===== config.mk =====
export PLATFORM = ihp-sg13g2
export DESIGN_NAME = trap_ctrl_flat
export DESIGN_NICKNAME = d
export VERILOG_FILES = /design/src/rtl/trap_ctrl_pkg.sv /design/src/rtl/trap_ctrl_if.sv /design/src/rtl/trap_ctrl_cnt.sv /design/src/rtl/trap_ctrl.sv /design/src/flat_wrapper.sv
export SDC_FILE = /design/constraint.sdc
export NUM_CORES = 1
export LEC_CHECK = 0
export BUFFER_PORTS_ARGS = -buffer_cell sg13g2_buf_2
export CORE_ASPECT_RATIO = 1.5
export CORE_MARGIN = 25
export CORE_UTILIZATION = 25
export CTS_CLUSTER_DIAMETER = 30
export DETAILED_ROUTE_END_ITERATION = 16
export HOLD_SLACK_MARGIN = 0.15
export PLACE_DENSITY = 0.52
export SLEW_MARGIN = 0
export SYNTH_ARGS = -nofsm -noshare
export SYNTH_HDL_FRONTEND = slang
export SYNTH_SLANG_ARGS = --single-unit

===== constraint.sdc =====
create_clock -name clk_i -period 1.8 [get_ports clk_i]
set_input_delay 0.54 -clock clk_i [delete_from_list [all_inputs] [get_ports clk_i]]
set_output_delay 0.54 -clock clk_i [all_outputs]
set_load 0.02 [all_outputs]

===== src/rtl/trap_ctrl_pkg.sv =====
// trap_ctrl_pkg: shared trap encodings and controller state encoding.
//   Exception codes are the shared encodings used by the commit stage and the
//   CSR file; EXCEPTION_NONE and the trap_ctrl states sit alongside them.
//   No ports (package).
package trap_ctrl_pkg;

  localparam int CODE_W = 6;
  localparam int CNT_W  = 8;

  localparam logic [CODE_W-1:0] EXCEPTION_NONE         = 6'h00;
  localparam logic [CODE_W-1:0] EXCEPTION_LOAD_FAULT   = 6'h05;
  localparam logic [CODE_W-1:0] EXCEPTION_ILLEGAL_INSN = 6'h12;
  localparam logic [CODE_W-1:0] EXCEPTION_ERET_M       = 6'h18;
  localparam logic [CODE_W-1:0] EXCEPTION_FENCE        = 6'h19;
  localparam logic [CODE_W-1:0] EXCEPTION_INTERRUPT    = 6'h20;

  typedef enum logic [2:0] {
    ST_IDLE  = 3'd0,
    ST_DRAIN = 3'd1,
    ST_ISSUE = 3'd2,
    ST_HOLD  = 3'd3,
    ST_SLEEP = 3'd4
  } trap_state_e;

endpackage


===== src/rtl/trap_ctrl_if.sv =====
// trap_ctrl_if: commit-stage / CSR-file side signals of the trap controller.
//   master : commit stage + CSR file (drives requests, consumes trap outputs)
//   slave  : trap_ctrl
//   Requests : exc_valid_i, exc_code_i[5:0], exc_pc_i[31:0], exc_addr_i[31:0],
//              intr_pending_i[31:0], next_pc_i[31:0], pipe_idle_i, wfi_i
//   Outputs  : stall_o, flush_o, exception_o[5:0], exception_pc_o[31:0],
//              exception_addr_o[31:0], busy_o
interface trap_ctrl_if;
  logic        exc_valid_i;
  logic [5:0]  exc_code_i;
  logic [31:0] exc_pc_i;
  logic [31:0] exc_addr_i;
  logic [31:0] intr_pending_i;
  logic [31:0] next_pc_i;
  logic        pipe_idle_i;
  logic        wfi_i;
  logic        stall_o;
  logic        flush_o;
  logic [5:0]  exception_o;
  logic [31:0] exception_pc_o;
  logic [31:0] exception_addr_o;
  logic        busy_o;

  modport master (
    output exc_valid_i, exc_code_i, exc_pc_i, exc_addr_i, intr_pending_i,
           next_pc_i, pipe_idle_i, wfi_i,
    input  stall_o, flush_o, exception_o, exception_pc_o, exception_addr_o, busy_o
  );

  modport slave (
    input  exc_valid_i, exc_code_i, exc_pc_i, exc_addr_i, intr_pending_i,
           next_pc_i, pipe_idle_i, wfi_i,
    output stall_o, flush_o, exception_o, exception_pc_o, exception_addr_o, busy_o
  );
endinterface


===== src/rtl/trap_ctrl_cnt.sv =====
// trap_ctrl_cnt: loadable up/down counter shared by the DRAIN and HOLD phases.
//   clk_i, rstn_i        : clock, asynchronous active-low reset
//   load_i, load_val_i   : synchronous load (highest priority)
//   inc_i, dec_i         : increment / decrement (inc wins over dec)
//   cnt_o                : current count
module trap_ctrl_cnt #(
  parameter int W = 8
) (
  input  logic         clk_i,
  input  logic         rstn_i,
  input  logic         load_i,
  input  logic [W-1:0] load_val_i,
  input  logic         inc_i,
  input  logic         dec_i,
  output logic [W-1:0] cnt_o
);

  always_ff @(posedge clk_i or negedge rstn_i) begin
    if (!rstn_i) begin
      cnt_o <= '0;
    end else if (load_i) begin
      cnt_o <= load_val_i;
    end else if (inc_i) begin
      cnt_o <= cnt_o + 1'b1;
    end else if (dec_i) begin
      cnt_o <= cnt_o - 1'b1;
    end
  end

endmodule


===== src/rtl/trap_ctrl.sv =====
// trap_ctrl: sequences exceptions, interrupts, MRET and FENCE into the CSR file.
//   Captures one request, stalls the front end, waits for the pipeline to
//   drain (bounded by DRAIN_MAX), issues code/PC/address with flush for one
//   cycle, then holds off new requests for HOLDOFF cycles.
//   clk_i, rstn_i : clock, asynchronous active-low reset
//   bus (slave)   : request inputs from commit stage, trap outputs to CSR file
//   Optional macro TRAP_CTRL_WFI_EN: wfi_i puts the controller in SLEEP until
//   an interrupt is pending; without it wfi_i is ignored.
//
//   state | meaning
//   IDLE  | accepting requests, outputs quiet
//   DRAIN | request captured, front end stalled, waiting for pipe_idle_i
//   ISSUE | one cycle: code/PC/addr to CSR file, flush asserted
//   HOLD  | settle period of HOLDOFF cycles before returning to IDLE
//   SLEEP | WFI wait for a pending interrupt (TRAP_CTRL_WFI_EN only)
module trap_ctrl
  import trap_ctrl_pkg::*;
#(
  parameter int HOLDOFF   = 2,
  parameter int DRAIN_MAX = 64
) (
  input  logic       clk_i,
  input  logic       rstn_i,
  trap_ctrl_if.slave bus
);

  localparam logic [CNT_W-1:0] DRAIN_LAST = CNT_W'(DRAIN_MAX - 1);
  localparam logic [CNT_W-1:0] HOLD_LOAD  = CNT_W'(HOLDOFF - 1);

  trap_state_e       state_q;
  logic [CODE_W-1:0] cap_code_q;
  logic [31:0]       cap_pc_q;
  logic [31:0]       cap_addr_q;
  logic              cap_intr_q;
  logic              stall_q;
  logic              flush_q;
  logic              busy_q;
  logic [CODE_W-1:0] exc_q;
  logic [31:0]       exc_pc_q;
  logic [31:0]       exc_addr_q;

  logic             intr_any;
  logic             drain_done;
  logic             cnt_load;
  logic [CNT_W-1:0] cnt_load_val;
  logic             cnt_inc;
  logic             cnt_dec;
  logic [CNT_W-1:0] cnt;

  assign intr_any   = |bus.intr_pending_i;
  assign drain_done = bus.pipe_idle_i || (cnt == DRAIN_LAST);

  // Counter parks at 0 outside DRAIN/HOLD so every DRAIN starts from zero.
  always_comb begin
    cnt_load     = 1'b0;
    cnt_load_val = '0;
    cnt_inc      = 1'b0;
    cnt_dec      = 1'b0;
    case (state_q)
      ST_DRAIN: cnt_inc = !drain_done;
      ST_ISSUE: begin
        cnt_load     = 1'b1;
        cnt_load_val = HOLD_LOAD;
      end
      ST_HOLD:  cnt_dec = (cnt != '0);
      default:  cnt_load = 1'b1;
    endcase
  end

  trap_ctrl_cnt #(.W(CNT_W)) u_cnt (
    .clk_i      (clk_i),
    .rstn_i     (rstn_i),
    .load_i     (cnt_load),
    .load_val_i (cnt_load_val),
    .inc_i      (cnt_inc),
    .dec_i      (cnt_dec),
    .cnt_o      (cnt)
  );

  always_ff @(posedge clk_i or negedge rstn_i) begin
    if (!rstn_i) begin
      state_q    <= ST_IDLE;
      cap_code_q <= EXCEPTION_NONE;
      cap_pc_q   <= '0;
      cap_addr_q <= '0;
      cap_intr_q <= 1'b0;
      stall_q    <= 1'b0;
      flush_q    <= 1'b0;
      busy_q     <= 1'b0;
      exc_q      <= EXCEPTION_NONE;
      exc_pc_q   <= '0;
      exc_addr_q <= '0;
    end else begin
      case (state_q)
        ST_IDLE: begin
          // A synchronous exception wins; a coincident interrupt stays
          // pending and is picked up again once the sequence finishes.
          if (bus.exc_valid_i) begin
            cap_code_q <= bus.exc_code_i;
            cap_pc_q   <= bus.exc_pc_i;
            cap_addr_q <= bus.exc_addr_i;
            cap_intr_q <= 1'b0;
            state_q    <= ST_DRAIN;
            stall_q    <= 1'b1;
            busy_q     <= 1'b1;
          end else if (intr_any) begin
            cap_code_q <= EXCEPTION_INTERRUPT;
            cap_pc_q   <= bus.next_pc_i;
            cap_addr_q <= '0;
            cap_intr_q <= 1'b1;
            state_q    <= ST_DRAIN;
            stall_q    <= 1'b1;
            busy_q     <= 1'b1;
          end
`ifdef TRAP_CTRL_WFI_EN
          else if (bus.wfi_i) begin
            state_q <= ST_SLEEP;
            stall_q <= 1'b1;
            busy_q  <= 1'b1;
          end
`endif
        end
        ST_DRAIN: begin
          if (drain_done) begin
            // An interrupt that vanished while draining is dropped silently.
            if (cap_intr_q && !intr_any) begin
              state_q <= ST_IDLE;
              stall_q <= 1'b0;
              busy_q  <= 1'b0;
            end else begin
              state_q    <= ST_ISSUE;
              flush_q    <= 1'b1;
              exc_q      <= cap_code_q;
              exc_pc_q   <= cap_pc_q;
              exc_addr_q <= cap_addr_q;
            end
          end
        end
        ST_ISSUE: begin
          state_q <= ST_HOLD;
          flush_q <= 1'b0;
          exc_q   <= EXCEPTION_NONE;
        end
        ST_HOLD: begin
          if (cnt == '0) begin
            state_q <= ST_IDLE;
            stall_q <= 1'b0;
            busy_q  <= 1'b0;
          end
        end
`ifdef TRAP_CTRL_WFI_EN
        ST_SLEEP: begin
          if (intr_any) begin
            cap_code_q <= EXCEPTION_INTERRUPT;
            cap_pc_q   <= bus.next_pc_i;
            cap_addr_q <= '0;
            cap_intr_q <= 1'b1;
            state_q    <= ST_DRAIN;
          end
        end
`endif
        default: begin
          state_q <= ST_IDLE;
          stall_q <= 1'b0;
          flush_q <= 1'b0;
          busy_q  <= 1'b0;
          exc_q   <= EXCEPTION_NONE;
        end
      endcase
    end
  end

`ifndef TRAP_CTRL_WFI_EN
  logic unused_wfi;
  assign unused_wfi = bus.wfi_i;
`endif

  assign bus.stall_o          = stall_q;
  assign bus.flush_o          = flush_q;
  assign bus.busy_o           = busy_q;
  assign bus.exception_o      = exc_q;
  assign bus.exception_pc_o   = exc_pc_q;
  assign bus.exception_addr_o = exc_addr_q;

endmodule


===== src/flat_wrapper.sv =====
// flat-port wrapper written by rule: the top's interface ports become plain ports
module trap_ctrl_flat import trap_ctrl_pkg::*;
#(
  parameter int HOLDOFF   = 2,
  parameter int DRAIN_MAX = 64
)
  (clk_i, rstn_i, bus_exc_valid_i, bus_exc_code_i, bus_exc_pc_i, bus_exc_addr_i, bus_intr_pending_i, bus_next_pc_i, bus_pipe_idle_i, bus_wfi_i, bus_stall_o, bus_flush_o, bus_exception_o, bus_exception_pc_o, bus_exception_addr_o, bus_busy_o);
  trap_ctrl_if bus_i ();
  input  logic clk_i;
  input  logic rstn_i;
  input wire logic [$bits(bus_i.exc_valid_i)-1:0] bus_exc_valid_i;
  input wire logic [$bits(bus_i.exc_code_i)-1:0] bus_exc_code_i;
  input wire logic [$bits(bus_i.exc_pc_i)-1:0] bus_exc_pc_i;
  input wire logic [$bits(bus_i.exc_addr_i)-1:0] bus_exc_addr_i;
  input wire logic [$bits(bus_i.intr_pending_i)-1:0] bus_intr_pending_i;
  input wire logic [$bits(bus_i.next_pc_i)-1:0] bus_next_pc_i;
  input wire logic [$bits(bus_i.pipe_idle_i)-1:0] bus_pipe_idle_i;
  input wire logic [$bits(bus_i.wfi_i)-1:0] bus_wfi_i;
  output wire logic [$bits(bus_i.stall_o)-1:0] bus_stall_o;
  output wire logic [$bits(bus_i.flush_o)-1:0] bus_flush_o;
  output wire logic [$bits(bus_i.exception_o)-1:0] bus_exception_o;
  output wire logic [$bits(bus_i.exception_pc_o)-1:0] bus_exception_pc_o;
  output wire logic [$bits(bus_i.exception_addr_o)-1:0] bus_exception_addr_o;
  output wire logic [$bits(bus_i.busy_o)-1:0] bus_busy_o;
  assign bus_i.exc_valid_i = bus_exc_valid_i;
  assign bus_i.exc_code_i = bus_exc_code_i;
  assign bus_i.exc_pc_i = bus_exc_pc_i;
  assign bus_i.exc_addr_i = bus_exc_addr_i;
  assign bus_i.intr_pending_i = bus_intr_pending_i;
  assign bus_i.next_pc_i = bus_next_pc_i;
  assign bus_i.pipe_idle_i = bus_pipe_idle_i;
  assign bus_i.wfi_i = bus_wfi_i;
  assign bus_stall_o = bus_i.stall_o;
  assign bus_flush_o = bus_i.flush_o;
  assign bus_exception_o = bus_i.exception_o;
  assign bus_exception_pc_o = bus_i.exception_pc_o;
  assign bus_exception_addr_o = bus_i.exception_addr_o;
  assign bus_busy_o = bus_i.busy_o;
  trap_ctrl #(.HOLDOFF(HOLDOFF), .DRAIN_MAX(DRAIN_MAX)) u_core (.clk_i(clk_i), .rstn_i(rstn_i), .bus(bus_i));
endmodule

===== ihp-sg13g2_excerpts/config.mk =====
# From ihp-sg13g2/config.mk (excerpt)
# The design's config.mk overrides what is set with ?=.
export DONT_USE_CELLS += \
sg13g2_lgcp_1 \
sg13g2_sighold \
sg13g2_slgcp_1 \
sg13g2_dfrbp_2
export MIN_ROUTING_LAYER    ?= Metal2
export MAX_ROUTING_LAYER    ?= Metal5

===== ihp-sg13g2_excerpts/tech.lef =====
# From ihp-sg13g2/lef/sg13g2_tech.lef (excerpt)
LAYER Metal1
  TYPE ROUTING ;
  DIRECTION HORIZONTAL ;
  PITCH 0.42 ;
  WIDTH 0.16 ;
END Metal1
LAYER Metal2
  TYPE ROUTING ;
  DIRECTION VERTICAL ;
  PITCH 0.48 ;
  WIDTH 0.20 ;
END Metal2
LAYER Metal3
  TYPE ROUTING ;
  DIRECTION HORIZONTAL ;
  PITCH 0.42 ;
  WIDTH 0.20 ;
END Metal3
LAYER Metal4
  TYPE ROUTING ;
  DIRECTION VERTICAL ;
  PITCH 0.48 ;
  WIDTH 0.20 ;
END Metal4
LAYER Metal5
  TYPE ROUTING ;
  DIRECTION HORIZONTAL ;
  PITCH 0.42 ;
  WIDTH 0.20 ;
END Metal5
# From ihp-sg13g2/lef/sg13g2_stdcell.lef (excerpt)
SITE CoreSite
  CLASS CORE ;
  SIZE 0.48 BY 3.78 ;
END CoreSite

===== ihp-sg13g2_excerpts/setRC.tcl =====
# From ihp-sg13g2/setRC.tcl (excerpt)
# kohm/um and pF/um, for estimates until the routed wires are extracted.
set_layer_rc -layer Metal2 -resistance 2.53519E-03 -capacitance 1.69121E-04
set_layer_rc -layer Metal3 -resistance 1.54329E-03 -capacitance 1.82832E-04
set_layer_rc -layer Metal4 -resistance 6.31424E-04 -capacitance 1.66454E-04
set_layer_rc -layer Metal5 -resistance 6.84051E-04 -capacitance 8.57431E-05
set_wire_rc -signal -resistance 2.07259E-03 -capacitance 1.73072E-04
set_wire_rc -clock -resistance 2.48603E-03 -capacitance 1.44812E-04

===== ihp-sg13g2_excerpts/cells.lib =====
/* Parts of the Liberty data used for synthesis and timing (excerpt, values as in the source).
   Cells: for some kinds of gate, the type with the most total area after synthesis (run 1). It also
   covers part of the worst setup path after layout (run 1). Some of that path's arcs have their
   delay table, in full. Of an arc's conditions, only those that set its delay on the path are kept.
   Further tables are examples, with their first few index points only. Everything else is left out.
   */
/* ihp-sg13g2/lib/sg13g2_stdcell_typ_1p20V_25C.lib */
library (sg13g2_stdcell_typ_1p20V_25C) {
  delay_model : table_lookup;
  capacitive_load_unit (1,pf);
  leakage_power_unit : "1pW";
  time_unit : "1ns";
  voltage_unit : "1V";
  nom_temperature : 25;
  nom_voltage : 1.2;
  operating_conditions (sg13g2_stdcell_typ_1p20V_25C) {
    process : 1;
    temperature : 25;
    voltage : 1.2;
  }
  power_lut_template (POWER_7x7ds1) {
    variable_1 : input_transition_time;
    variable_2 : total_output_net_capacitance;
  }
  lu_table_template (TIMING_DELAY_7x7ds1) {
    variable_1 : input_net_transition;
    variable_2 : total_output_net_capacitance;
  }
  power_lut_template (passive_POWER_7x1ds1) {
    variable_1 : input_transition_time;
  }
  cell (sg13g2_buf_8) {
    area : 23.5872;
    pin (X) {
      direction : "output";
      function : "A";
      max_capacitance : 2.4;
      timing () {
        related_pin : "A";
        timing_sense : positive_unate;
        timing_type : combinational;
        cell_rise (TIMING_DELAY_7x7ds1) {
          index_1 ("0.0186, 0.0966, 0.174, 0.3294, 0.6408, 1.263, 2.5074");
          index_2 ("0.001, 0.1872, 0.312, 0.5184, 0.864, 1.44, 2.4");
          values ( \
            "0.0558704, 0.128711, 0.172578, 0.244419, 0.365035, 0.565099, 0.898737", \
            "0.0936785, 0.167695, 0.211413, 0.283443, 0.403843, 0.604508, 0.938082", \
            "0.118276, 0.194256, 0.23788, 0.309986, 0.430223, 0.630608, 0.964049", \
            "0.153844, 0.234287, 0.277558, 0.348997, 0.468887, 0.668695, 1.00243", \
            "0.202884, 0.292883, 0.335451, 0.406911, 0.526009, 0.725633, 1.05896", \
            "0.269509, 0.377137, 0.419155, 0.489546, 0.608051, 0.806617, 1.13888", \
            "0.359444, 0.487487, 0.536873, 0.606497, 0.725066, 0.923544, 1.25452" \
          );
        }
      }
    }
    pin (A) {
      direction : "input";
      capacitance : 0.00856578;
      rise_capacitance : 0.00870885;
      fall_capacitance : 0.00842272;
    }
  }
  cell (sg13g2_dfrbpq_1) {
    area : 48.9888;
    cell_leakage_power : 510.516;
    pin (Q) {
      direction : "output";
      function : "IQ";
      max_capacitance : 0.3;
    }
    pin (CLK) {
      direction : "input";
      capacitance : 0.00276968;
      rise_capacitance : 0.00296935;
      fall_capacitance : 0.00253673;
      internal_power () {
        rise_power (passive_POWER_7x1ds1) {
          index_1 ("0.0186, 0.0966, 0.174");
          values ( \
            "0.0110468, 0.0106605, 0.0106869" \
          );
        }
      }
    }
    pin (D) {
      direction : "input";
      capacitance : 0.00141962;
      rise_capacitance : 0.00140953;
      fall_capacitance : 0.00142972;
    }
    pin (RESET_B) {
      direction : "input";
      capacitance : 0.00508666;
      rise_capacitance : 0.00509659;
      fall_capacitance : 0.00507838;
    }
    ff (IQ,IQN) {
      clear : "RESET_B'";
      clocked_on : "CLK";
      next_state : "D";
    }
  }
  cell (sg13g2_mux2_1) {
    area : 18.144;
    cell_leakage_power : 246.339;
    pin (X) {
      direction : "output";
      function : "(!S*A0)+(S*A1)";
      max_capacitance : 0.3;
      timing () {
        related_pin : "S";
        timing_sense : negative_unate;
        timing_type : combinational;
        when : "(A0 * !A1)";
        cell_fall (TIMING_DELAY_7x7ds1) {
          index_1 ("0.0186, 0.0966, 0.174, 0.3294, 0.6408, 1.263, 2.5074");
          index_2 ("0.001, 0.0234, 0.039, 0.0648, 0.108, 0.18, 0.3");
          values ( \
            "0.138607, 0.204684, 0.240811, 0.299048, 0.395457, 0.555442, 0.821987", \
            "0.171992, 0.237997, 0.274246, 0.332492, 0.428918, 0.58914, 0.855724", \
            "0.193266, 0.259153, 0.295551, 0.353757, 0.450214, 0.610351, 0.876965", \
            "0.223782, 0.289763, 0.326061, 0.384371, 0.480781, 0.640974, 0.90745", \
            "0.268417, 0.334422, 0.370815, 0.429111, 0.525507, 0.685743, 0.952196", \
            "0.330238, 0.396961, 0.433315, 0.491585, 0.588106, 0.748273, 1.01484", \
            "0.412935, 0.481315, 0.517845, 0.576458, 0.672935, 0.833431, 1.0999" \
          );
        }
      }
      internal_power () {
        related_pin : "S";
        rise_power (POWER_7x7ds1) {
          index_1 ("0.0186, 0.0966");
          index_2 ("0.001, 0.0234");
          values ( \
            "0.00907677, 0.00945737", \
            "0.00898543, 0.00934673" \
          );
        }
      }
    }
    pin (A0) {
      direction : "input";
      capacitance : 0.00278055;
      rise_capacitance : 0.00282301;
      fall_capacitance : 0.00273808;
    }
    pin (A1) {
      direction : "input";
      capacitance : 0.00288461;
      rise_capacitance : 0.0029269;
      fall_capacitance : 0.00284232;
    }
    pin (S) {
      direction : "input";
      capacitance : 0.00505031;
      rise_capacitance : 0.00509659;
      fall_capacitance : 0.00500403;
    }
  }
  cell (sg13g2_o21ai_1) {
    area : 9.072;
    cell_leakage_power : 126.64;
    pin (Y) {
      direction : "output";
      function : "!((A1+A2)*B1)";
      max_capacitance : 0.3;
    }
    pin (A1) {
      direction : "input";
      capacitance : 0.00337155;
      rise_capacitance : 0.00346418;
      fall_capacitance : 0.00327892;
    }
    pin (A2) {
      direction : "input";
      capacitance : 0.0033406;
      rise_capacitance : 0.00352754;
      fall_capacitance : 0.00315366;
    }
    pin (B1) {
      direction : "input";
      capacitance : 0.00320963;
      rise_capacitance : 0.00329962;
      fall_capacitance : 0.00311964;
    }
  }
  cell (sg13g2_or4_1) {
    area : 14.5152;
    pin (X) {
      direction : "output";
      function : "(A+B+C+D)";
      max_capacitance : 0.3;
      timing () {
        related_pin : "B";
        timing_sense : positive_unate;
        timing_type : combinational;
        cell_fall (TIMING_DELAY_7x7ds1) {
          index_1 ("0.0186, 0.0966, 0.174, 0.3294, 0.6408, 1.263, 2.5074");
          index_2 ("0.001, 0.0234, 0.039, 0.0648, 0.108, 0.18, 0.3");
          values ( \
            "0.181325, 0.268258, 0.309495, 0.371542, 0.469797, 0.630878, 0.897487", \
            "0.207851, 0.294941, 0.336359, 0.39829, 0.496781, 0.65741, 0.924235", \
            "0.227657, 0.315357, 0.35701, 0.419156, 0.517663, 0.678368, 0.945088", \
            "0.258387, 0.349032, 0.391333, 0.45422, 0.553224, 0.714335, 0.981001", \
            "0.302247, 0.398725, 0.442148, 0.507058, 0.606433, 0.768389, 1.03559", \
            "0.357029, 0.466293, 0.512459, 0.57855, 0.680087, 0.842298, 1.10993", \
            "0.432133, 0.563084, 0.615348, 0.686853, 0.790873, 0.955316, 1.22272" \
          );
        }
      }
    }
    pin (A) {
      direction : "input";
      capacitance : 0.00258785;
      rise_capacitance : 0.00260102;
      fall_capacitance : 0.00257468;
    }
    pin (B) {
      direction : "input";
      capacitance : 0.00249715;
      rise_capacitance : 0.00253225;
      fall_capacitance : 0.00246206;
    }
    pin (C) {
      direction : "input";
      capacitance : 0.00246439;
      rise_capacitance : 0.00251537;
      fall_capacitance : 0.00241342;
    }
    pin (D) {
      direction : "input";
      capacitance : 0.00238229;
      rise_capacitance : 0.00248657;
      fall_capacitance : 0.00227801;
    }
  }
}

# Word level (Yosys, flattened, before mapping)
# Index checks and enable logic that the tools add are counted.
[word_totals]
reg_bits = 154
input_bits = 139
output_inout_bits = 73
elab_cells = 73
[op_classes]
add_sub_neg = 2
eq_ne = 10
muxes = 31
n_bitwise = 3
reduce_logical = 16
[op_table]
columns = ["cell", "n"]
rows = [
  ["32-bit two-way mux", 4],
  ["32-bit OR reduction", 1],
  ["6-bit two-way mux", 4],
  ["8-bit two-way mux", 3],
  ["3-bit two-way mux", 4],
  ["3-bit case mux with 4 select lines", 1],
  ["6-bit case mux with 2 select lines", 1],
  ["1-bit two-way mux", 11],
  ["3-bit AND reduction", 3],
  ["8-bit by 1-bit adder with 8-bit output (second input constant)", 1],
  ["8-bit by 6-bit equality test with 1-bit output (second input constant)", 1],
  ["8-bit zero test", 1],
  ["8-bit nonzero test", 1],
  ["8-bit by 1-bit subtractor with 8-bit output (second input constant)", 1],
  ["3-bit by 2-bit equality test with 1-bit output (second input constant)", 2],
  ["2-bit by 1-bit inequality test with 1-bit output (second input constant)", 3],
  ["5-bit AND reduction", 1],
  ["1-bit case mux with 4 select lines", 1],
  ["2-bit OR reduction", 2],
  ["3-bit by 1-bit equality test with 1-bit output (second input constant)", 1],
  ["3-bit zero test", 1],
  ["3-bit by 1-bit inequality test with 1-bit output (second input constant)", 1],
  ["3-bit by 2-bit inequality test with 1-bit output (second input constant)", 1],
  ["1-bit NOT", 3],
  ["other kinds (8)", 9],
]

# Depth between registers and ports, before layout
# Gate-level depths: netlist (run 1).
[logic_depth]
ltp_word = 6
ltp_mapped = 8
depth_no_buf = 5

# Modules after synthesis
# Synthesis (run 1) repeated with hierarchy kept, for this count alone.
[hier_totals]
hier_cells = 535
hier_area_um2 = 12401.3
[by_module_without_submodules]
columns = ["mod", "instances", "cells_per_inst", "area_each_um2", "seq_area_each_um2"]
rows = [
  ["trap_ctrl", 1, 469, 11394.4, 7103.4],
  ["trap_ctrl_cnt", 1, 66, 1006.9, 391.9],
]

# Worst setup path before layout (run 1)
# Ideal clock, no wire load.
[synth_timing]
kind = "input -> register"
from = "input port bus_intr_pending_i[13]"
to = "register u_core.exc_addr_q[0] (netlist: u_core.bus.exception_addr_o[0])"
setup_ps = 118
arrival_ps = 1420
t_required_ps = 1682
slack_ps = 262
path_stages = 7
n_path_buf = 2
cell_sequence = "nor4_1 nand4_1 nor2_2 a221oi_1 buf_8 buf_8 mux2_1"
[synth_between]
elab_chain_len = 5
[synth_rtl]
columns = ["element", "line", "source"]
rows = [
  ["from (decl)", "flat_wrapper.sv:15", "input wire logic [$bits(bus_i.intr_pending_i)-1:0] bus_intr_pending_i;"],
  ["32-bit OR reduction", "trap_ctrl.sv:50", "assign intr_any = |bus.intr_pending_i;"],
  ["1-bit zero test", "trap_ctrl.sv:126", "if (cap_intr_q && !intr_any) begin"],
  ["1-bit logical AND", "trap_ctrl.sv:126", ""],
  ["1-bit NOT (no line)", "-", ""],
  ["3-bit AND reduction (no line)", "-", ""],
  ["to (signal assigned)", "trap_ctrl.sv:135", "exc_addr_q <= cap_addr_q;"],
  ["to (decl)", "trap_ctrl.sv:40", "logic [31:0] exc_addr_q;"],
]
# Every way passes these cells.
# A chain may end at the register's enable or synchronous reset.

# Worst setup path in the final report (run 1)
[layout_timing]
from = "register u_core.u_cnt.cnt_o[6]"
to = "register u_core.exc_addr_q[25] (netlist: u_core.bus.exception_addr_o[25])"
[layout_between]
elab_chain_len = 3
[layout_rtl]
columns = ["element", "line", "source"]
rows = [
  ["from (decl)", "trap_ctrl_cnt.sv:15", "output logic [W-1:0] cnt_o"],
  ["from (signal assigned)", "trap_ctrl_cnt.sv:22", "cnt_o <= load_val_i;"],
  ["from (signal assigned)", "trap_ctrl_cnt.sv:24", "cnt_o <= cnt_o + 1'b1;"],
  ["from (signal assigned)", "trap_ctrl_cnt.sv:26", "cnt_o <= cnt_o - 1'b1;"],
  ["8-bit by 6-bit equality test with 1-bit output", "trap_ctrl.sv:51", "assign drain_done = bus.pipe_idle_i || (cnt == DRAIN_LAST);"],
  ["1-bit logical OR", "trap_ctrl.sv:51", ""],
  ["3-bit AND reduction (no line)", "-", ""],
]
# Every way passes these cells.

# Cells and area after synthesis (run 1), for the excerpt's cell types
[synth_cell_usage]
columns = ["cell", "n", "area_um2"]
rows = [
  ["dfrbpq_1", 153, 7495.3],
  ["mux2_1", 135, 2449.4],
  ["o21ai_1", 48, 435.5],
  ["buf_8", 12, 283.0],
  ["or4_1", 2, 29.0],
  ["types not in the excerpt (25)", 198, 1663.8],
  ["total", 548, 12356.0],
]

# Slew, load and delay along the final worst setup path (run 1)
# With extracted wires. A load is pins plus wire; the timer also models wire resistance, so a delay can differ from the table's value at that load.
[layout_launch]
kind = "register -> register"
launch_clock_arrival_ns = 0.3690
[layout_path_arcs]
columns = ["cell", "arc", "edge_in_out", "wire_delay_in_ns", "input_transition_ns", "output_load_pF", "arc_delay_ns"]
rows = [
  ["dfrbpq_1", "CLK to Q", "rise to fall", 0.0000, 0.0236, 0.0261, 0.2174],
  ["or2_1", "A to X", "fall to fall", 0.0003, 0.0858, 0.0111, 0.1474],
  ["or4_1", "B to X", "fall to fall", 0.0001, 0.0507, 0.0111, 0.2315],
  ["a221oi_1", "B1 to Y", "fall to rise", 0.0001, 0.0675, 0.0164, 0.2514],
  ["buf_4", "A to X", "rise to rise", 0.0002, 0.2615, 0.0309, 0.1932],
  ["buf_4", "A to X", "rise to rise", 0.0007, 0.0553, 0.0418, 0.1235],
  ["buf_8", "A to X", "rise to rise", 0.0012, 0.0573, 0.0572, 0.0962],
  ["mux2_1", "S to X", "rise to fall", 0.0013, 0.0416, 0.0044, 0.1584],
]
[layout_capture]
arrival_ns = 1.7920
t_required_ns = 2.0511
slack_ns = 0.2591

==> reports/qor.csv, run 1 <==
stage,metric,value,unit
logic_synthesis,Synth top area share,60.7,%
worst_setup_path,crit-path leading delay family,buffers and inverters,
placement,routability cong.,0.546,
sta,Worst Max-Slew Pin Slew,0.363,ns
logic_synthesis,Syn. warnings,1,
logic_synthesis,Post-Syn Nets,687,
pwr,Max VDD drop,10.1,mV
sta,final setup fails,0,
sta,Hold Slack,0.295,ns
sta,worst rel slew slack,85.5,%
worst_setup_path,Worst EP required,2.05,ns
sta,setup repair after global routing missed its margin,false,
sta,final hold violations,0,
logic_synthesis,predominant post-synthesis flop cell,dfrbpq_1,
global_route,first-pass GRT wire length,41300,um
logic_synthesis,Mean Syn Cell Area,22.5,um2
cts,CTS tree,done,
logic_synthesis,synthesized flop and latch total,153,
detailed_routing,number of vias per cell,5.69,
die,die area,0.0746,mm2
status,violated checks,max-fanout violations,
cts,CTS Hold Bufs,0,
placement,DP Area,0.0146,mm2
logic_synthesis,top cell type by total area after synthesis,dfrbpq_1,
cts,H-tree levels,5,
logic_synthesis,distinct cell type count after synthesis,30,
worst_setup_path,CP max FO,8,
pwr,clock share of power,26.3,%
worst_setup_path,critical path type,reg2reg,
cts,CTS Buf Count,49,
min_path,hold path start,u_core.cap_addr_q[10],
global_route,largest net degree at the start of global routing,17,
global_route,GRT Total Usage,5.07,%
sta,max-fanout violation count,1,
min_path,Min-Delay Path Class,reg2reg,
sta,Final Skew,0.00748,ns
worst_setup_path,crit path DAT,1.79,ns
die,Die Wd,232,um
detailed_routing,routed len/inst,32.9,um
pwr,total power,14500,uW
worst_setup_path,Crit path largest cell delay,0.25,ns
worst_setup_path,end of the worst register-to-register path,u_core.bus.exception_addr_o[25],
worst_setup_path,Worst path depth,7,
worst_setup_path,CP most frequent cell,buf_4,
logic_synthesis,Cells after Synth,548,
cts,post-cts sizing count,0,
pwr,Leakage,2.14,uW
global_route,Congestion Overflow GR,0,
worst_setup_path,CP Buf/Inv Count,3,
job,max-cap viol count,0,
die,Initial Util,25.4,%
sta,final period demand of the worst path,1.54,ns
cts,CTS Buffer Depth,3,
global_route,initial antenna violation count,0,
pwr,Gate power share,24.1,%
worst_setup_path,Startpoint Class,register,
pwr,Sequential Power Share,49.6,%
worst_setup_path,Reg-to-Reg Start,u_core.u_cnt.cnt_o[6],
worst_setup_path,Critical path origin,u_core.u_cnt.cnt_o[6],
logic_synthesis,Synth Cell Area,0.0124,mm2
final_layout,nets,995,
die,I/O pin count,212,
worst_setup_path,Critical path destination,u_core.bus.exception_addr_o[25],
cts,Root Buffer,buf_8,
placement,hpwl dp,22700,um
worst_setup_path,CP endpoint kind,register,
sta,Fmax achieved,0.649,GHz
global_route,vias in the first global route,5463,
final_layout,area growth from synthesis to layout,30.8,%
placement,IO buf count,210,
die,die height,322,um
detailed_routing,vias post-DR,4896,
worst_setup_path,Worst Reg-to-Reg Cells,7,
detailed_routing,"antenna viol nets, final",0,
final_layout,layout cell share with drive strength beyond 1,34.5,%
detailed_routing,starting DRC count in detailed routing,204,
pwr,Internal Pwr Total,11200,uW
detailed_routing,DRC,0,
detailed_routing,Pre-antenna DRT Iters,4,
die,Rows,71,
worst_setup_path,r2r setup slk,0.26,ns
sta,crit share post-route,85.6,%
cts,later-pin clock latency in the skew report,0.37,ns
final_layout,ANT cells,0,
die,Tap Count,0,
sta,"Slew Viols, Final",0,
final_layout,final core utilization,33.3,%
final_layout,fin area,0.0162,mm2
cts,postcts setup bufs,0,
status,status,finished with violations,
pwr,sw frac,22.8,%
logic_synthesis,sequential-to-total area share from yosys stat,60.7,%
pwr,sw power,3300,uW
die,Core ar.,0.0486,mm2
detailed_routing,final WL,28300,um
pwr,cell area power density,895,mW/mm2
cts,"CTS clk-pin slew, worst paths",0.02,ns
worst_setup_path,crit-path cells,or2_1 > or4_1 > a221oi_1 > buf_4 > buf_4 > buf_8 > mux2_1,
worst_setup_path,Critical-path top delay cell,a221oi_1,
cts,CTS sink cnt,153,
logic_synthesis,top post-synthesis cells by area,"dfrbpq_1 (61%), mux2_1 (20%), o21ai_1 (3.5%)",
power by group through the flow:
stage	Clock (uW)	Combinational [uW]	Sequential (uW)
6_report	3800	3480	7170
5_1_grt	4050	3820	7320
4_1_cts	3890	3560	7210
3_5_place_dp	0	3550	7230
3_3_place_gp	0	3530	7210
2_1_floorplan	0	2070	7440
cells by family after synthesis:
family                 Yosys count  share of synthesized area, %
flip-flops                     153                          60.7
multiplexers                   135                          19.8
AND/OR/NAND/NOR                111                          7.97
buffers and inverters           82                          6.24
AO/OA/AOI/OAI                   66                          5.18
XOR/XNOR                         1                         0.117
synth_stat cells, types with 5 or more instances:
| master | n |
|---|---|
| nor2_1 | 8 |
| buf_2 | 7 |
| mux2_1 | 135 |
| dfrbpq_1 | 153 |
| buf_8 | 12 |
| inv_1 | 46 |
| buf_4 | 7 |
| a21o_1 | 5 |
| a21oi_1 | 8 |
| nand2_1 | 45 |
| nand4_1 | 10 |
| o21ai_1 | 48 |
| nand3_1 | 7 |
| buf_1 | 10 |
| nor4_1 | 13 |
| and2_1 | 10 |
cell usage in the layout (no fill, tap or decap), drive strengths merged, types with 10 or more instances in the layout:
cell,synthesis,layout
and2,10,10
buf,36,342
dfrbpq,153,153
inv,46,53
mux2,135,135
nand2,45,45
nand4,10,10
nor4,13,13
o21ai,48,48
cell type report:
type	instances	area [um2]
Fill cell	3119	32400
Inverter	46	250
Timing Repair Buffer	293	2780
Clock buffer	49	1500
Multi-Input combinational cell	313	4090
Sequential cell	153	7500
Clock inverter	7	38.1
registers in the layout, indices dropped and copies added, names as in the netlist:
signal	count
u_core.bus.flush_o	1
u_core.bus.stall_o	1
u_core.cap_code_q	6
u_core.bus.exception_o	6
u_core.cap_intr_q	1
u_core.u_cnt.cnt_o	8
u_core.state_q	2
u_core.cap_addr_q	32
u_core.cap_pc_q	32
u_core.bus.exception_addr_o	32
u_core.bus.exception_pc_o	32
worst min path at each step:
stage / to / slack, ns / cells after the start
3_5_place_dp: u_core.cap_addr_q[0] / 0.29 / 2
2_1_floorplan: u_core.cap_code_q[5] / 0.27 / 2
4_1_cts: u_core.cap_addr_q[10] / 0.29 / 3
3_3_place_gp: u_core.cap_addr_q[10] / 0.29 / 2
6_report: u_core.cap_addr_q[10] / 0.29 / 2
5_1_grt: u_core.cap_addr_q[10] / 0.28 / 3
tightest hold or removal path: cells and delay by family (launching register included):
kind	cells	cell delay (ns)
AOI/OAI and AO/OA	1	0.05
buffers and inverters	1	0.03
DFF	1	0.17
routing by layer:
layer | global-route usage (%) | wire length [um]
Metal2 | 13.1 | 16200
Metal3 | 7.74 | 11800
Metal4 | 0 | 347
Metal5 | 0 | 2
stage by stage:
| stage | std cells | worst slack [ns] | setup TNS (ns) |
|---|---|---|---|
| floorplan | 548 | 0.262 | 0 |
| global placement | 805 | -0.0644 | -1.96 |
| detailed placement | 805 | -0.0668 | -2.81 |
| CTS | 861 | 0.231 | 0 |
| global route | 861 | 0.133 | 0 |
| finish | 861 | 0.259 | 0 |
No activity file was read; power rests on OpenSTA's default activity.
==> run 2: changes to the inputs <==
--- a/config.mk
+++ b/config.mk
@@ -13,6 +13,7 @@
 export DETAILED_ROUTE_END_ITERATION = 16
 export HOLD_SLACK_MARGIN = 0.15
 export PLACE_DENSITY = 0.52
+export RECOVER_POWER = 100
 export SLEW_MARGIN = 0
 export SYNTH_ARGS = -nofsm -noshare
 export SYNTH_HDL_FRONTEND = slang
==> reports/qor.csv, run 2 (synthesis results as in run 1) <==
stage,metric,value,unit,change
status,status,finished with violations,,unchanged
status,violated checks,max-fanout violations,,unchanged
cts,CTS Hold Bufs,0,,unchanged
final_layout,"most common cell after layout, fill and taps aside",dfrbpq_1,,was buf_2
cts,CTS Buf Count,49,,unchanged
cts,H-tree levels,5,,unchanged
die,die area,0.0746,mm2,unchanged
sta,Fmax achieved,0.626,GHz,was 0.649 GHz
cts,CTS Buffer Depth,3,,unchanged
die,Rows,71,,unchanged
die,die height,322,um,unchanged
sta,final period demand of the worst path,1.60,ns,was 1.54 ns
worst_setup_path,Critical-path top delay cell,a221oi_1,,unchanged
cts,post-cts sizing count,0,,unchanged
die,Die Wd,232,um,unchanged
min_path,Min-Delay Path Class,reg2reg,,unchanged
sta,setup repair after global routing missed its margin,false,,unchanged
worst_setup_path,crit path DAT,1.86,ns,was 1.79 ns
sta,Worst Max-Slew Pin Slew,0.372,ns,was 0.363 ns
final_layout,nets,995,,unchanged
detailed_routing,routed len/inst,32.9,um,about the same
final_layout,layout cell share with drive strength beyond 1,23.3,%,was 34.5%
die,I/O pin count,212,,unchanged
global_route,largest net degree at the start of global routing,17,,unchanged
final_layout,Post-Layout Cell Count,861,,unchanged
die,Core ar.,0.0486,mm2,unchanged
final_layout,area growth from synthesis to layout,28.4,%,was 30.8%
final_layout,"commonest non-fill, non-tap cells in the layout","dfrbpq_1 (153), buf_2 (142), buf_1 (141)",,"was buf_2 (223), dfrbpq_1 (153), mux2_1 (135)"
worst_setup_path,crit-path leading delay family,buffers and inverters,,unchanged
job,max-cap viol count,0,,unchanged
final_layout,fillers,3152,,was 3119
cts,postcts setup bufs,0,,unchanged
sta,final setup fails,0,,unchanged
worst_setup_path,Startpoint Class,register,,unchanged
worst_setup_path,Worst EP required,2.06,ns,was 2.05 ns
cts,CTS tree,done,,unchanged
final_layout,ANT cells,0,,unchanged
final_layout,fin area,0.0159,mm2,was 0.0162 mm2
placement,hpwl dp,22700,um,unchanged
pwr,Leakage,2.14,uW,about the same
die,Tap Count,0,,unchanged
worst_setup_path,CP max FO,8,,unchanged
detailed_routing,final WL,28300,um,about the same
detailed_routing,"antenna viol nets, final",0,,unchanged
global_route,Congestion Overflow GR,0,,unchanged
pwr,total power,14300,uW,was 14500 uW
detailed_routing,number of vias per cell,5.62,,was 5.69
cts,CTS sink cnt,153,,unchanged
sta,crit share post-route,88.8,%,was 85.6%
worst_setup_path,critical path type,reg2reg,,unchanged
worst_setup_path,CP endpoint kind,register,,unchanged
sta,final hold violations,0,,unchanged
global_route,GRT Total Usage,5.07,%,unchanged
detailed_routing,Pre-antenna DRT Iters,4,,unchanged
sta,max-fanout violation count,1,,unchanged
placement,routability cong.,0.546,,unchanged
cts,later-pin clock latency in the skew report,0.38,ns,was 0.37 ns
global_route,vias in the first global route,5463,,unchanged
worst_setup_path,crit-path cells,or2_1 > or4_1 > a221oi_1 > buf_2 > buf_1 > mux2_1,,was or2_1 > or4_1 > a221oi_1 > buf_4 > buf_4 > buf_8 > mux2_1
pwr,cell area power density,899,mW/mm2,was 895 mW/mm2
sta,"Slew Viols, Final",0,,unchanged
global_route,initial antenna violation count,0,,unchanged
cts,Root Buffer,buf_8,,unchanged
sta,Final Skew,0.00879,ns,was 0.00748 ns
worst_setup_path,CP Buf/Inv Count,2,,was 3
pwr,Max VDD drop,7.33,mV,was 10.1 mV
placement,IO buf count,210,,unchanged
placement,Cells after DPL,805,,unchanged
cts,"CTS clk-pin slew, worst paths",0.02,ns,about the same
global_route,first-pass GRT wire length,41300,um,unchanged
detailed_routing,DRC,0,,unchanged
final_layout,FF+latch area,0.00750,mm2,unchanged
sta,worst rel slew slack,85.2,%,was 85.5%
worst_setup_path,Crit path largest cell delay,0.24,ns,was 0.25 ns
die,Initial Util,25.4,%,unchanged
placement,DP Area,0.0146,mm2,unchanged
detailed_routing,starting DRC count in detailed routing,227,,was 204
final_layout,area of the multi-input gates,0.00408,mm2,was 0.00409 mm2
detailed_routing,vias post-DR,4838,,was 4896
run 2: per-stage QoR:
stage / worst slack [ns] / hold slack (ns) / util, % / setup TNS, ns
3_3_place_gp: -0.0644 / 0.286 / 30.1 / -1.96
4_1_cts: 0.231 / 0.285 / 33.3 / 0
2_1_floorplan: 0.262 / 0.268 / - / 0
5_1_grt: 0.0695 / 0.285 / 32.7 / 0
3_5_place_dp: -0.0668 / 0.290 / 30.1 / -2.81
6_report: 0.202 / 0.296 / 32.7 / 0
run 2: power by group:
group / internal, uW / switching [uW] / total [uW]
logic: 1630 / 1660 / 3290
clock network: 2650 / 1160 / 3810
registers: 6700 / 469 / 7170
run 2: final timing paths:
| kind | start | to | slack [ns] | cells past startpoint |
|---|---|---|---|---|
| setup / recovery | u_core.u_cnt.cnt_o[6] | u_core.bus.exception_pc_o[12] | 0.20 | 6 |
| hold / removal | u_core.cap_addr_q[10] | u_core.cap_addr_q[10] | 0.30 | 2 |
| setup reg to reg | u_core.u_cnt.cnt_o[6] | u_core.bus.exception_pc_o[12] | 0.20 | 6 |
| hold reg to reg | u_core.cap_addr_q[10] | u_core.cap_addr_q[10] | 0.30 | 2 |
| max in group asynchronous | rstn_i | u_core.cap_addr_q[6] | 0.43 | 4 |
| min in group asynchronous | rstn_i | u_core.bus.exception_addr_o[4] | 0.58 | 1 |
run 2: metal layers:
layer   vias up  wire length, um  GRT usage, %
Metal5        -                0             0
Metal4        0              318             0
Metal3       46            11700          7.74
Metal2     2153            16300          13.1
Metal1     2639                -             -
run 2: worst min-delay path: stages (launching register included):
cell      delay, ns
dfrbpq_1       0.17
inv_1          0.04
o21ai_1        0.05
run 2: layout make-up:
type / count / area share [%]
sequential: 153 / 47.3
clock inverter: 7 / 0.240
multi-input combinational: 313 / 25.7
clock buffer: 49 / 9.48
timing repair buffer: 293 / 15.7
inverter: 46 / 1.58
==> run 3: changes to the inputs <==
--- a/config.mk
+++ b/config.mk
@@ -6,7 +6,7 @@
 export NUM_CORES = 1
 export LEC_CHECK = 0
 export BUFFER_PORTS_ARGS = -buffer_cell sg13g2_buf_2
-export CORE_ASPECT_RATIO = 1.5
+export CORE_ASPECT_RATIO = 0.9
 export CORE_MARGIN = 25
 export CORE_UTILIZATION = 25
 export CTS_CLUSTER_DIAMETER = 30
==> reports/qor.csv, run 3 (synthesis results as in run 1) <==
stage,metric,value,unit,change
status,status,finished with violations,,unchanged
status,violated checks,max-fanout violations,,unchanged
final_layout,"most common cell after layout, fill and taps aside",dfrbpq_1,,unchanged
cts,CTS Hold Bufs,0,,unchanged
sta,final period demand of the worst path,1.61,ns,was 1.60 ns
min_path,hold path start,u_core.cap_addr_q[13],,was u_core.cap_addr_q[10]
cts,Root Buffer,buf_8,,unchanged
final_layout,nets,995,,unchanged
pwr,cell area power density,900,mW/mm2,was 899 mW/mm2
worst_setup_path,crit path DAT,1.85,ns,was 1.86 ns
worst_setup_path,Worst Reg-to-Reg Cells,6,,unchanged
cts,postcts setup bufs,0,,unchanged
final_layout,fin area,0.0158,mm2,was 0.0159 mm2
sta,crit share post-route,89.2,%,was 88.8%
sta,max-fanout violation count,1,,unchanged
cts,CTS sink cnt,153,,unchanged
worst_setup_path,crit-path cells,or2_1 > or4_1 > a221oi_1 > buf_4 > buf_1 > mux2_1,,was or2_1 > or4_1 > a221oi_1 > buf_2 > buf_1 > mux2_1
detailed_routing,"antenna viol nets, final",0,,unchanged
detailed_routing,final WL,28400,um,was 28300 um
sta,Worst Max-Slew Pin Slew,0.364,ns,was 0.372 ns
placement,DP Area,0.0146,mm2,about the same
cts,post-cts sizing count,0,,unchanged
worst_setup_path,Worst EP required,2.05,ns,was 2.06 ns
cts,CTS tree,done,,unchanged
cts,CTS Buf Count,49,,unchanged
die,Initial Util,25.4,%,about the same
cts,CTS Buffer Depth,3,,unchanged
placement,routability cong.,0.558,,was 0.546
final_layout,layout cell share with drive strength beyond 1,22.4,%,was 23.3%
placement,Cells after DPL,805,,unchanged
detailed_routing,routed len/inst,33.0,um,was 32.9 um
final_layout,ANT cells,0,,unchanged
worst_setup_path,CP max FO,8,,unchanged
sta,final setup fails,0,,unchanged
final_layout,FF+latch area,0.00750,mm2,unchanged
detailed_routing,DRC,0,,unchanged
die,die area,0.0742,mm2,was 0.0746 mm2
min_path,WHS Endpoint,u_core.cap_addr_q[13],,was u_core.cap_addr_q[10]
worst_setup_path,end of the worst register-to-register path,u_core.bus.exception_addr_o[1],,was u_core.bus.exception_pc_o[12]
detailed_routing,starting DRC count in detailed routing,161,,was 227
detailed_routing,Pre-antenna DRT Iters,4,,unchanged
final_layout,area growth from synthesis to layout,27.8,%,was 28.4%
final_layout,final core utilization,32.5,%,was 32.7%
sta,setup repair after global routing missed its margin,false,,unchanged
global_route,largest net degree at the start of global routing,17,,unchanged
worst_setup_path,Reg-to-Reg Start,u_core.u_cnt.cnt_o[6],,unchanged
final_layout,fillers,3163,,was 3152
worst_setup_path,Startpoint Class,register,,unchanged
sta,"Slew Viols, Final",0,,unchanged
die,Rows,55,,was 71
worst_setup_path,CP Buf/Inv Count,2,,unchanged
sta,final hold violations,0,,unchanged
global_route,Congestion Overflow GR,0,,unchanged
worst_setup_path,crit-path leading delay family,buffers and inverters,,unchanged
worst_setup_path,r2r setup slk,0.19,ns,was 0.20 ns
min_path,Cells on Worst Hold Path,2,,unchanged
worst_setup_path,CP endpoint kind,register,,unchanged
job,max-cap viol count,0,,unchanged
die,I/O pin count,212,,unchanged
die,die height,261,um,was 322 um
global_route,GRT Total Usage,5.04,%,was 5.07%
sta,Final Skew,0.00353,ns,was 0.00879 ns
cts,"CTS clk-pin slew, worst paths",0.03,ns,was 0.02 ns
die,Die Wd,284,um,was 232 um
final_layout,"commonest non-fill, non-tap cells in the layout","dfrbpq_1 (153), buf_1 (149), buf_2 (140)",,"was dfrbpq_1 (153), buf_2 (142), buf_1 (141)"
min_path,Min-Delay Path Class,reg2reg,,unchanged
cts,H-tree levels,5,,unchanged
worst_setup_path,Critical-path top delay cell,a221oi_1,,unchanged
cts,later-pin clock latency in the skew report,0.37,ns,was 0.38 ns
pwr,Max VDD drop,9.76,mV,was 7.33 mV
final_layout,area of the multi-input gates,0.00408,mm2,unchanged
die,Core ar.,0.0486,mm2,about the same
pwr,Leakage,2.15,uW,was 2.14 uW
die,Tap Count,0,,unchanged
detailed_routing,number of vias per cell,5.70,,was 5.62
worst_setup_path,Crit path largest cell delay,0.27,ns,was 0.24 ns
global_route,first-pass GRT wire length,41700,um,was 41300 um
sta,worst rel slew slack,85.5,%,was 85.2%
global_route,initial antenna violation count,0,,unchanged
global_route,vias in the first global route,5628,,was 5463
final_layout,Post-Layout Cell Count,861,,unchanged
detailed_routing,vias post-DR,4906,,was 4838
placement,IO buf count,210,,unchanged
worst_setup_path,critical path type,reg2reg,,unchanged
placement,hpwl dp,22600,um,was 22700 um
sta,Fmax achieved,0.623,GHz,was 0.626 GHz
## run 3: cell types whose count changed in the layout (fill, tap and decap cells not counted)
cell | before | now
buf_8 | 37 | 35
buf_2 | 142 | 140
buf_4 | 6 | 2
buf_1 | 141 | 149
## run 3: power by group
group          total, uW  switching (uW)  internal (uW)
combinational       3230            1660           1570
clock               3800            1160           2640
sequential          7180             478           6700
total              14200            3290          10900
## run 3: worst max-delay path by stage
stage                     cells after the start                    from                         endpoint  slack [ns]
after floorplan                               7  bus_intr_pending_i[13]   u_core.bus.exception_addr_o[0]        0.26
final                                         6   u_core.u_cnt.cnt_o[6]   u_core.bus.exception_addr_o[1]        0.19
after global placement                        8  bus_intr_pending_i[28]  u_core.bus.exception_addr_o[13]       -0.11
after detailed placement                      8  bus_intr_pending_i[28]  u_core.bus.exception_addr_o[18]       -0.11
after CTS                                     6   u_core.u_cnt.cnt_o[6]  u_core.bus.exception_addr_o[29]        0.20
after global routing                          8  bus_intr_pending_i[28]     u_core.bus.exception_pc_o[8]        0.05
## run 3: layer usage
layer	up-vias	track usage [%]	wire length, um	part of all wire [%]
Metal5	-	0	0	0
Metal3	29	9.65	14800	52
Metal4	0	0.0572	307	1.1
Metal1	2641	-	-	-
Metal2	2236	10.5	13200	47
## run 3: layout make-up
type,instances,share of cell area [%]
clock buffer,49,9.52
multi-input combinational,313,25.8
sequential,153,47.4
timing repair buffer,293,15.4
inverter,46,1.59
clock inverter,7,0.241
## run 3: stage by stage
stage | setup slack, ns | hold WS (ns) | power, uW | setup TNS [ns]
floorplan | 0.262 | 0.268 | 9510 | 0
global placement | -0.108 | 0.280 | 10800 | -6.42
detailed placement | -0.112 | 0.287 | 10800 | -7.28
CTS | 0.201 | 0.295 | 14700 | 0
global route | 0.0519 | 0.298 | 15000 | 0
finish | 0.194 | 0.293 | 14200 | 0
## run 3: tightest hold or removal path, cell delays in order (launching register included)
cell	delay, ns
dfrbpq_1	0.17
inv_1	0.03
o21ai_1	0.05
